===== src/rtl/universal_shift_register.sv =====
// n-bit universal shift register: hold, shift right, shift left, parallel load.
// Define USR_SERIAL_OUT_EN to add the so_right/so_left shifted-out bit ports.
module universal_shift_register #(
  parameter int n = 8
) (
  input  logic         clock,
  input  logic         reset,
  input  logic [1:0]   ctrl,
  input  logic [n-1:0] d,
`ifdef USR_SERIAL_OUT_EN
  output logic         so_right,
  output logic         so_left,
`endif
  output logic [n-1:0] q
);

  typedef enum logic [1:0] {
    MODE_HOLD  = 2'b00,
    MODE_SHR   = 2'b01,
    MODE_SHL   = 2'b10,
    MODE_LOAD  = 2'b11
  } mode_e;

  logic [n-1:0] q_q, q_d;

  // Unknown ctrl values fall to the default branch and keep the register stable.
  always_comb begin
    q_d = q_q;
    case (ctrl)
      MODE_HOLD: q_d = q_q;
      MODE_SHR:  q_d = {d[n-1], q_q[n-1:1]};
      MODE_SHL:  q_d = {q_q[n-2:0], d[0]};
      MODE_LOAD: q_d = d;
      default:   q_d = q_q;
    endcase
  end

  always_ff @(posedge clock or posedge reset) begin
    if (reset) begin
      q_q <= '0;
    end else begin
      q_q <= q_d;
    end
  end

  assign q = q_q;

`ifdef USR_SERIAL_OUT_EN
  logic so_right_q, so_right_d;
  logic so_left_q, so_left_d;

  // Each serial-out bit captures the bit leaving its end; it holds otherwise.
  always_comb begin
    so_right_d = so_right_q;
    so_left_d  = so_left_q;
    case (ctrl)
      MODE_SHR: so_right_d = q_q[0];
      MODE_SHL: so_left_d  = q_q[n-1];
      default: begin
        so_right_d = so_right_q;
        so_left_d  = so_left_q;
      end
    endcase
  end

  always_ff @(posedge clock or posedge reset) begin
    if (reset) begin
      so_right_q <= 1'b0;
      so_left_q  <= 1'b0;
    end else begin
      so_right_q <= so_right_d;
      so_left_q  <= so_left_d;
    end
  end

  assign so_right = so_right_q;
  assign so_left  = so_left_q;
`endif

endmodule


===== config.mk =====
export PLATFORM = asap7
export DESIGN_NAME = universal_shift_register
export DESIGN_NICKNAME = d
export VERILOG_FILES = /design/src/rtl/universal_shift_register.sv
export SDC_FILE = /design/constraint.sdc
export NUM_CORES = 1
export LEC_CHECK = 0
export BUFFER_PORTS_ARGS = -buffer_cell BUFx2_ASAP7_75t_R
export CAP_MARGIN = 40
export CELL_PAD_IN_SITES_DETAIL_PLACEMENT = 1
export CELL_PAD_IN_SITES_GLOBAL_PLACEMENT = 1
export CORE_UTILIZATION = 35
export CORNER = BC
export CTS_BUF_LIST = BUFx8_ASAP7_75t_R
export CTS_CLUSTER_SIZE = 8
export DETAILED_ROUTE_END_ITERATION = 8
export PLACE_DENSITY = 0.75
export SYNTH_ARGS = -nofsm -noshare
export SYNTH_HDL_FRONTEND = slang
export SYNTH_SLANG_ARGS = --single-unit

===== constraint.sdc =====
# times in ps, capacitances in fF
create_clock -name clock -period 110 [get_ports clock]
set_clock_uncertainty 20 [all_clocks]
set_input_delay 11 -clock clock [delete_from_list [all_inputs] [get_ports clock]]
set_output_delay 11 -clock clock [all_outputs]
set_load 5 [all_outputs]

Yosys cells after proc, flatten, opt, wreduce, memory -nomap -nowiden. Index checks and enable logic that the tools add are counted.

Output and inout bits: 8. Input port bits: 12. Flip-flop bits (word level): 8. Logic and storage cells: 6.

Equality and inequality tests: 3. Muxes and demuxes: 1. Reductions and logical operators: 1.

Operators by type and width (number): one-hot mux 8 bit (3 select lines) (1); equality test 2 bit (second input constant) (2); equality test 2 x 1 -> 1 bit (second input constant) (1); logical NOT 2 bit (1).

Depth between registers and ports, before layout. Gate-level depths: netlist of run 1.

Depth in word-level cells: 2. Gate-level depth with buffers: 4. Mapped depth without buffers: 3.

Worst setup path before layout of run 1. No wires, ideal clock.

Path kind: flip-flop to flip-flop. Start point: register q[1] (netlist name). End point: register q_q[1] (netlist: q[1]). Data required time: 75.4 ps. Clock period less this slack: 137.6 ps. Data arrival time: 102.9 ps. Setup time: 14.6 ps. Stages on the path, launching flop included: 4. Path slack: -27.6 ps. Path buffers: 0. Cells stage by stage: DFFASRHQNx1 > INVx1 > OA211x2 > AO21x2.

RTL lines: end signal, assigned (line 42) `q_q <= q_d;`; end, declared (line 24) `logic [n-1:0] q_q, q_d;`.

Worst setup path after layout of run 1.
Start point: register q_q[1] (netlist: q[1]). End point: output q[1].

RTL lines: end, declared (line 14) `output logic [n-1:0] q`.

No word-level cell between the ends.

==> results by group, run 1 <==
Setup path
  – Worst path max stage delay: 48 ps
  – Family with the most delay on the worst path: flip-flops
  – Worst endpoint data arrival time: 109 ps
  – CP required: 79 ps
  – Buf/Inv on CP: 2
  – Critical path class: register to output pin
  – Crit path max fanout: 3
  – Crit path cell chain: INVx2 -> BUFx6f
  – Worst setup SP type: register
  – Slowest-stage cell, CP: DFFASRHQNx1
  – Setup crit end kind: output pin

Clock network
  – Clock Sinks: 8
  – Clk Latency, worst-skew pair: ~31 ps
  – Root buf cell: BUFx8
  – Clock-pin slew on the worst setup and hold paths: approximately 7.5 ps
  – H-tree Lvls: 1
  – CTS max path bufs: 2
  – TritonCTS clock tree: built
  – CTS Buf Count: 3

Layout
  – Post-Layout Cell Count: 142
  – Final Util: 66.52%
  – Design area: 13.03 um2
  – Synth-to-layout area growth: 78.43%
  – Nets: 124
  – Share of cells above drive strength 1: 68.18%
  – ANT cells: 0
  – Number of flip-flops in the largest register: 8

Place
  – Placer Congestion: just under 0.5
  – Hpwl dp: 122.9 um
  – Area after DPL: 10.12 um2
  – Placed Cells: 118
  – Pre-CTS setup slack: -16.26 ps
  – Number of port buffers: 19

Power
  – PwrDens: 36090 nW/um2
  – VDD IR-drop max: 9.706 mV
  – Total Power: ~0.47 mW
  – Pleak: 7.212 nW

Timing
  – Setup TNS: -383.6 ps
  – F_max: 7125 MHz
  – Minimum clock period: 140.4 ps
  – Slew HR: 90.69%
  – Unrepaired setup endpoints after global routing: yes
  – Tcrit/Tclk final: 127.6%
  – Min Hold Slack: 2.950 ps
  – Slew at the pin closest to its max-slew limit: 29.79 ps
  – Final-report hold violation count: 0
  – Final slew viol count: 0
  – Final worst-path setup slack: -30.36 ps
  – Setup-failing EPs final: 16

Global route
  – Largest net degree at the start of global routing: 14
  – Grt ovf: 0
  – Vias in the first global route: between 700 and 800
  – First-pass GRT wire length: 365 um
  – GRT Util Overall: 7.145%

Detailed routing
  – Drt pass-1 iters: 2
  – Routed wire length: 225 um
  – Vias per cell: roughly 5.1
  – Routed Antenna Nets: 0
  – Wire length per cell: around 1.6 um
  – DRC Markers: 0
  – Initial DRC count: 8
  – Vias: around 700

Outcome
  – Status: complete, but fails checks
  – Failing checks: setup timing

Synthesis
  – Netlist cell types: 14
  – Post-Synthesis Cells: about 60
  – Main area contributors after synthesis: DFFASRHQNx1 42%, AO21x1 7.2%, NOR2x1 7.2%
  – Count of warnings emitted by yosys: 1
  – Synthesized cell area: 7.305 um2
  – Syn avg cell area: 0.1238 um2
  – Seq/Total Area, Yosys: 41.52%
  – Flops & latches, synth: 8
  – Area fraction of the dominant cell type after synthesis: 41.52%
  – Yosys top cell by area: DFFASRHQNx1

Floorplan
  – Die width: 6.568 um
  – Core footprint: 19.60 um2
  – Initial core utilization: 37.28%
  – Cell Rows: 16
  – Die height: 6.568 um
  – # IOs: 20
  – Die area: 43.14 um2

Hold path
  – Worst hold path type: input pin to register

Flow run
  – Total of max-cap violations: 0
[report_power, final]
part	internal, mW	switching (mW)	total [mW]
Sequential	0.108	0.0124	0.120
Combinational	0.102	0.0844	0.187
Clock	0.123	0.0403	0.163
[path summary, 6_finish.rpt]
check / start / to / slack [ps] / cells past startpoint
max: q[1] / q[1] / -30 / 2
min: d[4] / q[4] / 3 / 4
max reg2reg: q[1] / q[0] / -28 / 4
min reg2reg: q[4] / q[5] / 48 / 3
max in group asynchronous: reset / q[1] / 48 / 6
min in group asynchronous: reset / q[7] / 11 / 6
[cells in the final DEF, fill, tap and decap left out, drive strengths merged]
cell       instances
DFFASRHQN          8
TIEHI              8
AND2               5
BUF               47
OA21               5
NAND2              3
NOR2               6
AO21               9
INV               11
OA211              3
OR3                5
[kinds of logic after synthesis]
kind of cell    share of synthesized area [%]
compound gates                          23.15
flops                                   41.52
simple gates                            22.75
buf+inv                                 11.98
other cells                            0.5988
[tightest hold or removal path, cell delays in order]
cell,delay (ps)
BUFx2,10
AND2x2,12
OR3x1,20
OA21x2,12
[routing by layer]
layer,GRT usage [%],vias to the layer above,routed length (um)
M7,0,-,0
M6,0,0,0
M5,3.448,0,12
M4,3.663,14,25
M3,15.08,56,114
M2,12.77,369,71
M1,-,281,-
[synth_stat cells, drive strengths merged]
library cell / count
TIEHI: 1
AND2: 5
AO21: 9
OA21: 5
NOR2: 6
BUF: 3
DFFASRHQN: 8
OR3: 5
NAND2: 3
OA211: 3
INV: 11
[layout make-up]
| cell class | count | area [um2] |
|---|---|---|
| Sequential cell | 8 | 3.033 |
| Fill cell | 159 | 6.561 |
| Inverter | 11 | 0.5978 |
| Clock buffer | 3 | 0.5249 |
| Tie cell | 8 | 0.3499 |
| Multi-Input combinational cell | 36 | 3.587 |
| Tap cell | 32 | 0.9331 |
| Timing Repair Buffer | 44 | 4.010 |
[what timing repair did]
| item | CTS | global route |
|---|---|---|
| pin swaps | 4 | 6 |
| hold buffers | 14 | 0 |
| endpoints found under the setup margin | 16 | 16 |
| gates resized for setup | 26 | 0 |
| setup buffers | 6 | 1 |
| endpoints found under the hold margin | 16 | 0 |
No activity file was read; power rests on OpenSTA's default activity.
==> run 2, diff against run 1 <==
ABC_AREA = 1   (was not set)
CORE_UTILIZATION = 37   (was 35)
PLACE_DENSITY = 0.76   (was 0.75)
==> results by group, run 2 <==
Clock network
  – H-tree Lvls: 1
  – Post-CTS sizing: 16
  – Total setup buffers inserted after CTS: 11
  – Clock Sinks: 8
  – CTS Buf Count: 3
  – CTS max path bufs: 2
  – Root buf cell: BUFx8
  – Hold Buf Count CTS: 33

Floorplan
  – Die width: 6.801 um
  – # IOs: 20
  – Die height: ~6.8 um
  – Cell Rows: 17
  – Initial core utilization: 39.10%

Outcome
  – Fail Step: clock tree synthesis
  – Status: stopped before the end
  – Error msg: [ERROR DPL-0033] detailed placement checks failed during check placement.

Synthesis
  – Main area contributors after synthesis: DFFASRHQNx1 36%, AOI21x1 19%, NAND2x1 9.2%
  – Main synth FF type: DFFASRHQNx1
  – Count of warnings emitted by yosys: 1
  – Post-Synthesis Cells: 65
  – Async SR Flop Fraction: 100.0%
  – Netlist cell types: 13
  – Synthesized cell area: 8.529 um2
  – Flops & latches, synth: 8
  – Yosys top cell by area: DFFASRHQNx1
  – Syn avg cell area: 0.1312 um2
  – Area fraction of the dominant cell type after synthesis: 35.56%
  – Count leader, synth: AOI21x1
  – Seq/Total Area, Yosys: 35.56%
  – Synth cell count leaders: 14 x AOI21x1, 10 x INVx1, 9 x NAND2x1, 9 x NOR2x1, 8 x DFFASRHQNx1

Place
  – Placer Congestion: slightly below 0.5
  – Number of port buffers: 19
  – Hpwl dp: 150.3 um
## run 2: through the flow
step	area, um2	worst slack (ps)	cells
floorplan	8.894	-7.814	72
detailed placement	11.62	-12.24	131
global placement	11.62	-10.61	131
## run 2: kinds of logic after synthesis
group / count (synthesis) / synth area share (%)
buf+inv: 13 / 11.62
other cells: 1 / 0.5128
simple gates: 25 / 26.32
compound gates: 17 / 23.93
xor+xnor: 1 / 2.051
flops: 8 / 35.56
==> run 3, diff against run 2 <==
CELL_PAD_IN_SITES_DETAIL_PLACEMENT = not set   (was 1)
CELL_PAD_IN_SITES_GLOBAL_PLACEMENT = not set   (was 1)
CORE_AREA = 1 1 9.1 9.3   (was not set)
CORE_UTILIZATION = not set   (was 37)
CTS_BUF_LIST = not set   (was BUFx8_ASAP7_75t_R)
CTS_CLUSTER_SIZE = not set   (was 8)
DIE_AREA = 0 0 10.1 10.3   (was not set)
PLACE_DENSITY = not set   (was 0.76)
PLACE_DENSITY_LB_ADDON = 0.15   (was not set)
clock period = 143 ps   (was 110 ps; I/O delays follow)
==> results by group, run 3 <==
Clock network
  – Clk Latency, worst-skew pair: 28 ps
  – CTS max path bufs: 2
  – TritonCTS clock tree: built
  – Clock-pin slew on the worst setup and hold paths: 13 ps
  – Root buf cell: BUFx2
  – CTS Buf Count: 3
  – H-tree Lvls: 1
  – Clock Sinks: 8

Place
  – Hpwl dp: 158.9 um
  – Number of port buffers: 19
  – Placed Cells: 150
  – Placer Congestion: 0.4696

Detailed routing
  – Vias: a little over 700
  – Vias per cell: 3.934
  – Routed Antenna Nets: 0
  – Wire length per cell: approximately 1.1 um
  – DRC Markers: 0
  – Routed wire length: 207 um
  – Initial DRC count: 9
  – Drt pass-1 iters: 2

Timing
  – Final slew viol count: 0
  – F_max: around 7000 MHz
  – Setup-failing EPs final: 0
  – Unrepaired setup endpoints after global routing: yes
  – Final-report hold violation count: 0
  – Slew at the pin closest to its max-slew limit: approximately 56 ps
  – Min Hold Slack: a little under 0.06 ps
  – Minimum clock period: roughly 140 ps
  – Slew HR: 82.36%
  – Tcrit/Tclk final: a little over nine tenths
  – Setup TNS: 0 ps

Outcome
  – Status: finished, final reports clean

Synthesis
  – Synth cell count leaders: 14 x AOI21x1, 10 x INVx1, 9 x NAND2x1, 9 x NOR2x1, 8 x DFFASRHQNx1
  – Async SR Flop Fraction: 100.0%
  – Main synth FF type: DFFASRHQNx1
  – Flops & latches, synth: 8
  – Seq/Total Area, Yosys: 35.56%
  – Netlist cell types: 13
  – Area fraction of the dominant cell type after synthesis: 35.56%
  – Post-Synthesis Cells: 65
  – Syn avg cell area: roughly 0.13 um2
  – Yosys top cell by area: DFFASRHQNx1
  – Count leader, synth: AOI21x1
  – Main area contributors after synthesis: DFFASRHQNx1 36%, AOI21x1 19%, NAND2x1 9.2%
  – Synthesized cell area: ~8.5 um2
  – Count of warnings emitted by yosys: 1

Power
  – Pleak: 6.699 nW
  – PwrDens: 21630 nW/um2
  – VDD IR-drop max: 2.480 mV

Floorplan
  – Die height: 10.30 um
  – # IOs: 20
  – Die area: 104.0 um2
  – Cell Rows: 30
  – Die width: between 10 and 15 um
  – Initial core utilization: 13.09%
  – Core footprint: between 60 and 70 um2

Setup path
  – Worst setup SP type: register
  – Worst path max stage delay: 44 ps
  – Setup crit end kind: output pin
  – Critical path class: register to output pin
  – Slowest-stage cell, CP: DFFASRHQNx1
  – Family with the most delay on the worst path: flip-flops
  – Crit path cell chain: INVx1 -> BUFx3
  – Buf/Inv on CP: 2
  – Crit path max fanout: 2
  – Worst endpoint data arrival time: 104 ps
  – CP required: 109 ps

Layout
  – ANT cells: 0
  – Share of cells above drive strength 1: between 50 and 60%
  – Number of flip-flops in the largest register: 8
  – Commonest cells after routing, fill and taps aside: 40 x BUFx2, 14 x AOI21x1, 13 x BUFx3
  – Nets: 137
  – Post-Layout Cell Count: roughly 180
  – Commonest non-fill, non-tap cell in the layout: BUFx2
  – Layout fillers: around 340
  – Synth-to-layout area growth: 67.18%

Global route
  – Largest net degree at the start of global routing: 9
  – GRT Util Overall: ~2.8%
  – First-pass GRT wire length: approximately 360 um
  – Vias in the first global route: 794
  – Grt ovf: 0

Flow run
  – Total of max-cap violations: 0

Hold path
  – Worst hold path type: input pin to async pin
## run 3: cell counts after synthesis
No cell type changed its count.
## run 3: what timing repair did
action	CTS	global route
setup endpoints to repair	7	5
setup buffers	7	1
gates cloned	0	0
gates resized for setup	2	4
endpoints found under the hold margin	16	0
hold buffers	22	0
## run 3: layout make-up
cell class / instances / area (um2) / area share, %
Clock buffer: 3 / 0.2187 / 1.534
Inverter: 10 / 0.4666 / 3.272
Multi-Input combinational cell: 43 / 4.461 / 31.29
Sequential cell: 8 / 3.033 / 21.27
Tap cell: 60 / 1.750 / 12.27
Tie cell: 8 / 0.3499 / 2.454
Timing Repair Buffer: 51 / 3.980 / 27.91
## run 3: metal layers
layer	up-vias	part of all wire, %	wire [um]	track usage, %
M1	306	-	-	-
M2	373	43	88	5.899
M3	25	45	94	5.266
M4	16	5.3	11	1.274
M5	0	5.8	12	1.470
M6	0	0	0	0
M7	-	0	0	0
## run 3: final timing paths
kind                          from    to  slack (ps)  cells after the start
min in group clock         ctrl[0]  q[6]         0.3                      4
setup reg to reg              q[4]  q[3]           5                      5
max in group asynchronous    reset  q[3]          92                      4
hold / removal               reset  q[5]        0.06                      4
hold reg to reg               q[0]  q[1]          34                      3
setup / recovery              q[7]  q[7]           4                      2
## run 3: cell families after synthesis
| family | Yosys count | share of synthesized area [%] |
|---|---|---|
| AO/OA/AOI/OAI | 17 | 23.93 |
| buffers and inverters | 13 | 11.62 |
| XOR/XNOR | 1 | 2.051 |
| other | 1 | 0.5128 |
| AND/OR/NAND/NOR | 25 | 26.32 |
| flip-flops | 8 | 35.56 |
## run 3: worst reg2reg max path, stage by stage (launching register included)
cell and delay, ps:
DFFASRHQNx1 44, BUFx3 19, AOI21x1 9, NOR2x1 11
AOI21x1 8, BUFx2 14
## run 3: power by group
part / leakage, nW / switching, mW / internal (mW) / total (mW)
clock network: 0.130 / 0.0317 / 0.0282 / 0.0599
registers: 0.964 / 0.00788 / 0.0879 / 0.0958
logic: 5.60 / 0.0832 / 0.0696 / 0.153
total: 6.70 / 0.123 / 0.186 / 0.308
## run 3: stage by stage
stage / power, mW / setup slack (ps) / utilization, % / instance area [um2]
6_report: 0.3085 / 4.303 / 21.88 / 14.26
4_1_cts: 0.3075 / 0.006745 / 21.66 / 14.11
2_1_floorplan: 0.1866 / 14.86 / - / 8.835
5_1_grt: 0.3224 / -1.007 / 21.88 / 14.26
3_5_place_dp: 0.2134 / 6.968 / 17.87 / 11.65
3_3_place_gp: 0.2136 / 8.983 / 17.87 / 11.65
==> run 4, diff against run 3 <==
GPL_TIMING_DRIVEN = 0   (was not set)
==> results by group, run 4 (synthesized netlist as in run 3, its figures left out) <==
Timing
  – Final-report hold violation count: 0
  – Slew at the pin closest to its max-slew limit: 56.45 ps
  – Tcrit/Tclk final: 96.65%
  – Setup-failing EPs final: 0
  – Unrepaired setup endpoints after global routing: no
  – Final slew viol count: 0
  – Setup TNS: 0 ps
  – F_max: between 7000 and 8000 MHz
  – Slew HR: 82.36%
  – Minimum clock period: 138.2 ps

Floorplan
  – Core footprint: 65.17 um2
  – Cell Rows: 30
  – Die height: roughly 10 um
  – Die area: between 100 and 150 um2
  – Initial core utilization: 13.09%
  – # IOs: 20
  – Die width: 10.10 um

Setup path
  – Worst r2r path cells: 5
  – Worst setup SP type: register
  – Crit path max fanout: 3
  – Critical path class: register to register
  – CP required: 138 ps
  – Reg2Reg Capture Point: q[4]
  – Worst R2R Start: q[3]
  – Origin of the worst setup path: q[3]
  – Buf/Inv on CP: 2
  – Worst path max stage delay: 43 ps
  – Crit. path cell count: 5
  – Family with the most delay on the worst path: flip-flops
  – Worst endpoint data arrival time: 133 ps
  – Crit path to: q[4]
  – Crit path cell chain: BUFx3 -> NOR2x1 -> NOR2x1 -> AOI21x1 -> BUFx2
  – Setup crit end kind: register
  – Register-to-register path setup slack: 5 ps
  – Crit path top cell by count: NOR2x1
  – Slowest-stage cell, CP: DFFASRHQNx1

Detailed routing
  – WL M2: ~84 um
  – Drt pass-1 iters: 2
  – Routed Antenna Nets: 0
  – Initial DRC count: 8
  – Routed wl M3: 99 um
  – Vias: 757
  – Wire length per cell: 1.122 um
  – DRC Markers: 0
  – WL M4: 12 um
  – Vias per cell: 4.027
  – Routed wire length: 211 um

Power
  – PwrDens: between 20000 and 25000 nW/um2
  – VDD IR-drop max: 2.662 mV
  – Pleak: 7.226 nW

Clock network
  – Clock Sinks: 8
  – Clk Latency, worst-skew pair: around 28 ps
  – TritonCTS clock tree: built
  – CTS max path bufs: 2
  – Clock-pin slew on the worst setup and hold paths: 12 ps
  – H-tree Lvls: 1
  – Root buf cell: BUFx2
  – CTS Buf Count: 3

Outcome
  – Status: finished, final reports clean

Layout
  – Nets: 142
  – Final Util: 22.82%
  – Number of flip-flops in the largest register: 8
  – Commonest non-fill, non-tap cell in the layout: BUFx2
  – ANT cells: 0
  – Synth-to-layout area growth: 74.37%
  – Layout fillers: 335
  – Commonest cells after routing, fill and taps aside: 45 x BUFx2, 14 x AOI21x1, 11 x BUFx3
  – Share of cells above drive strength 1: 53.91%

Place
  – Hpwl dp: 157.4 um
  – Placer Congestion: between 0.4 and 0.5
  – Number of port buffers: 17

Global route
  – GRT Util Overall: 2.907%
  – First-pass GRT wire length: about 370 um
  – Grt ovf: 0
  – Largest net degree at the start of global routing: 11
  – Vias in the first global route: around 890

Hold path
  – Worst hold path type: input pin to async pin

Flow run
  – Total of max-cap violations: 0
-- run 4: changes by cell type in the layout (fill, tap and decap cells not counted) --
cell     before  now
BUFx12f       0    1
BUFx2        40   45
BUFx3        13   11
BUFx6f        1    2
INVx1         8    7
INVx2         2    3
-- run 4: worst register-to-register path: stages, from the launching register on --
cell	delay (ps)
DFFASRHQNx1	43
BUFx3	19
NOR2x1	10
NOR2x1	11
AOI21x1	9
BUFx2	14
-- run 4: final cells by class --
| type | count | area [um2] | share of cell area, % |
|---|---|---|---|
| tap | 60 | 1.750 | 11.76 |
| sequential | 8 | 3.033 | 20.39 |
| tie | 8 | 0.3499 | 2.353 |
| clock buffer | 3 | 0.2187 | 1.471 |
| buffer | 3 | 0.5540 | 3.725 |
| multi-input combinational | 43 | 4.461 | 30.00 |
| timing repair buffer | 53 | 4.024 | 27.06 |
| inverter | 10 | 0.4811 | 3.235 |
-- run 4: metrics by stage --
stage / setup WS, ps / hold slack [ps] / area [um2] / cells / power (mW)
6_report: 4.787 / 0.5588 / 14.87 / 188 / 0.3182
5_1_grt: 0.1554 / 0.8530 / 14.87 / 188 / 0.3327
4_1_cts: 0.2485 / 0.6280 / 14.78 / 188 / 0.3186
3_5_place_dp: 23.66 / 6.879 / 11.82 / 149 / 0.2155
3_3_place_gp: 23.60 / 6.709 / 11.82 / 149 / 0.2155
2_1_floorplan: 14.86 / -8.432 / 8.835 / 72 / 0.1866
-- run 4: worst min-delay path by stage --
stage	slack [ps]	endpoint	from
global placement	7	q[6]	reset
floorplan	-8	q[0]	reset
CTS	0.6	q[6]	reset
finish	0.6	q[6]	reset
detailed placement	7	q[6]	reset
global route	0.9	q[6]	reset
-- run 4: timing repair --
action	CTS	global route
hold endpoints to repair	16	0
resized for setup	1	6
endpoints found under the setup margin	7	4
setup buffers	7	0
hold buffers	29	0
-- run 4: power by group --
group	internal (mW)	total [mW]	leakage (nW)	switching, mW
registers	0.0880	0.0961	0.964	0.00811
clock network	0.0282	0.0587	0.130	0.0306
logic	0.0774	0.163	6.13	0.0860
total	0.194	0.318	7.23	0.125
-- run 4: metal layers --
| metal | vias up | GRT usage, % | part of all wire [%] |
|---|---|---|---|
| M1 | 317 | - | - |
| M3 | 23 | 5.500 | 47 |
| M7 | - | 0 | 0 |
| M6 | 0 | 0 | 0 |
| M4 | 16 | 1.354 | 5.7 |
| M5 | 0 | 1.788 | 7.1 |
| M2 | 401 | 5.651 | 40 |
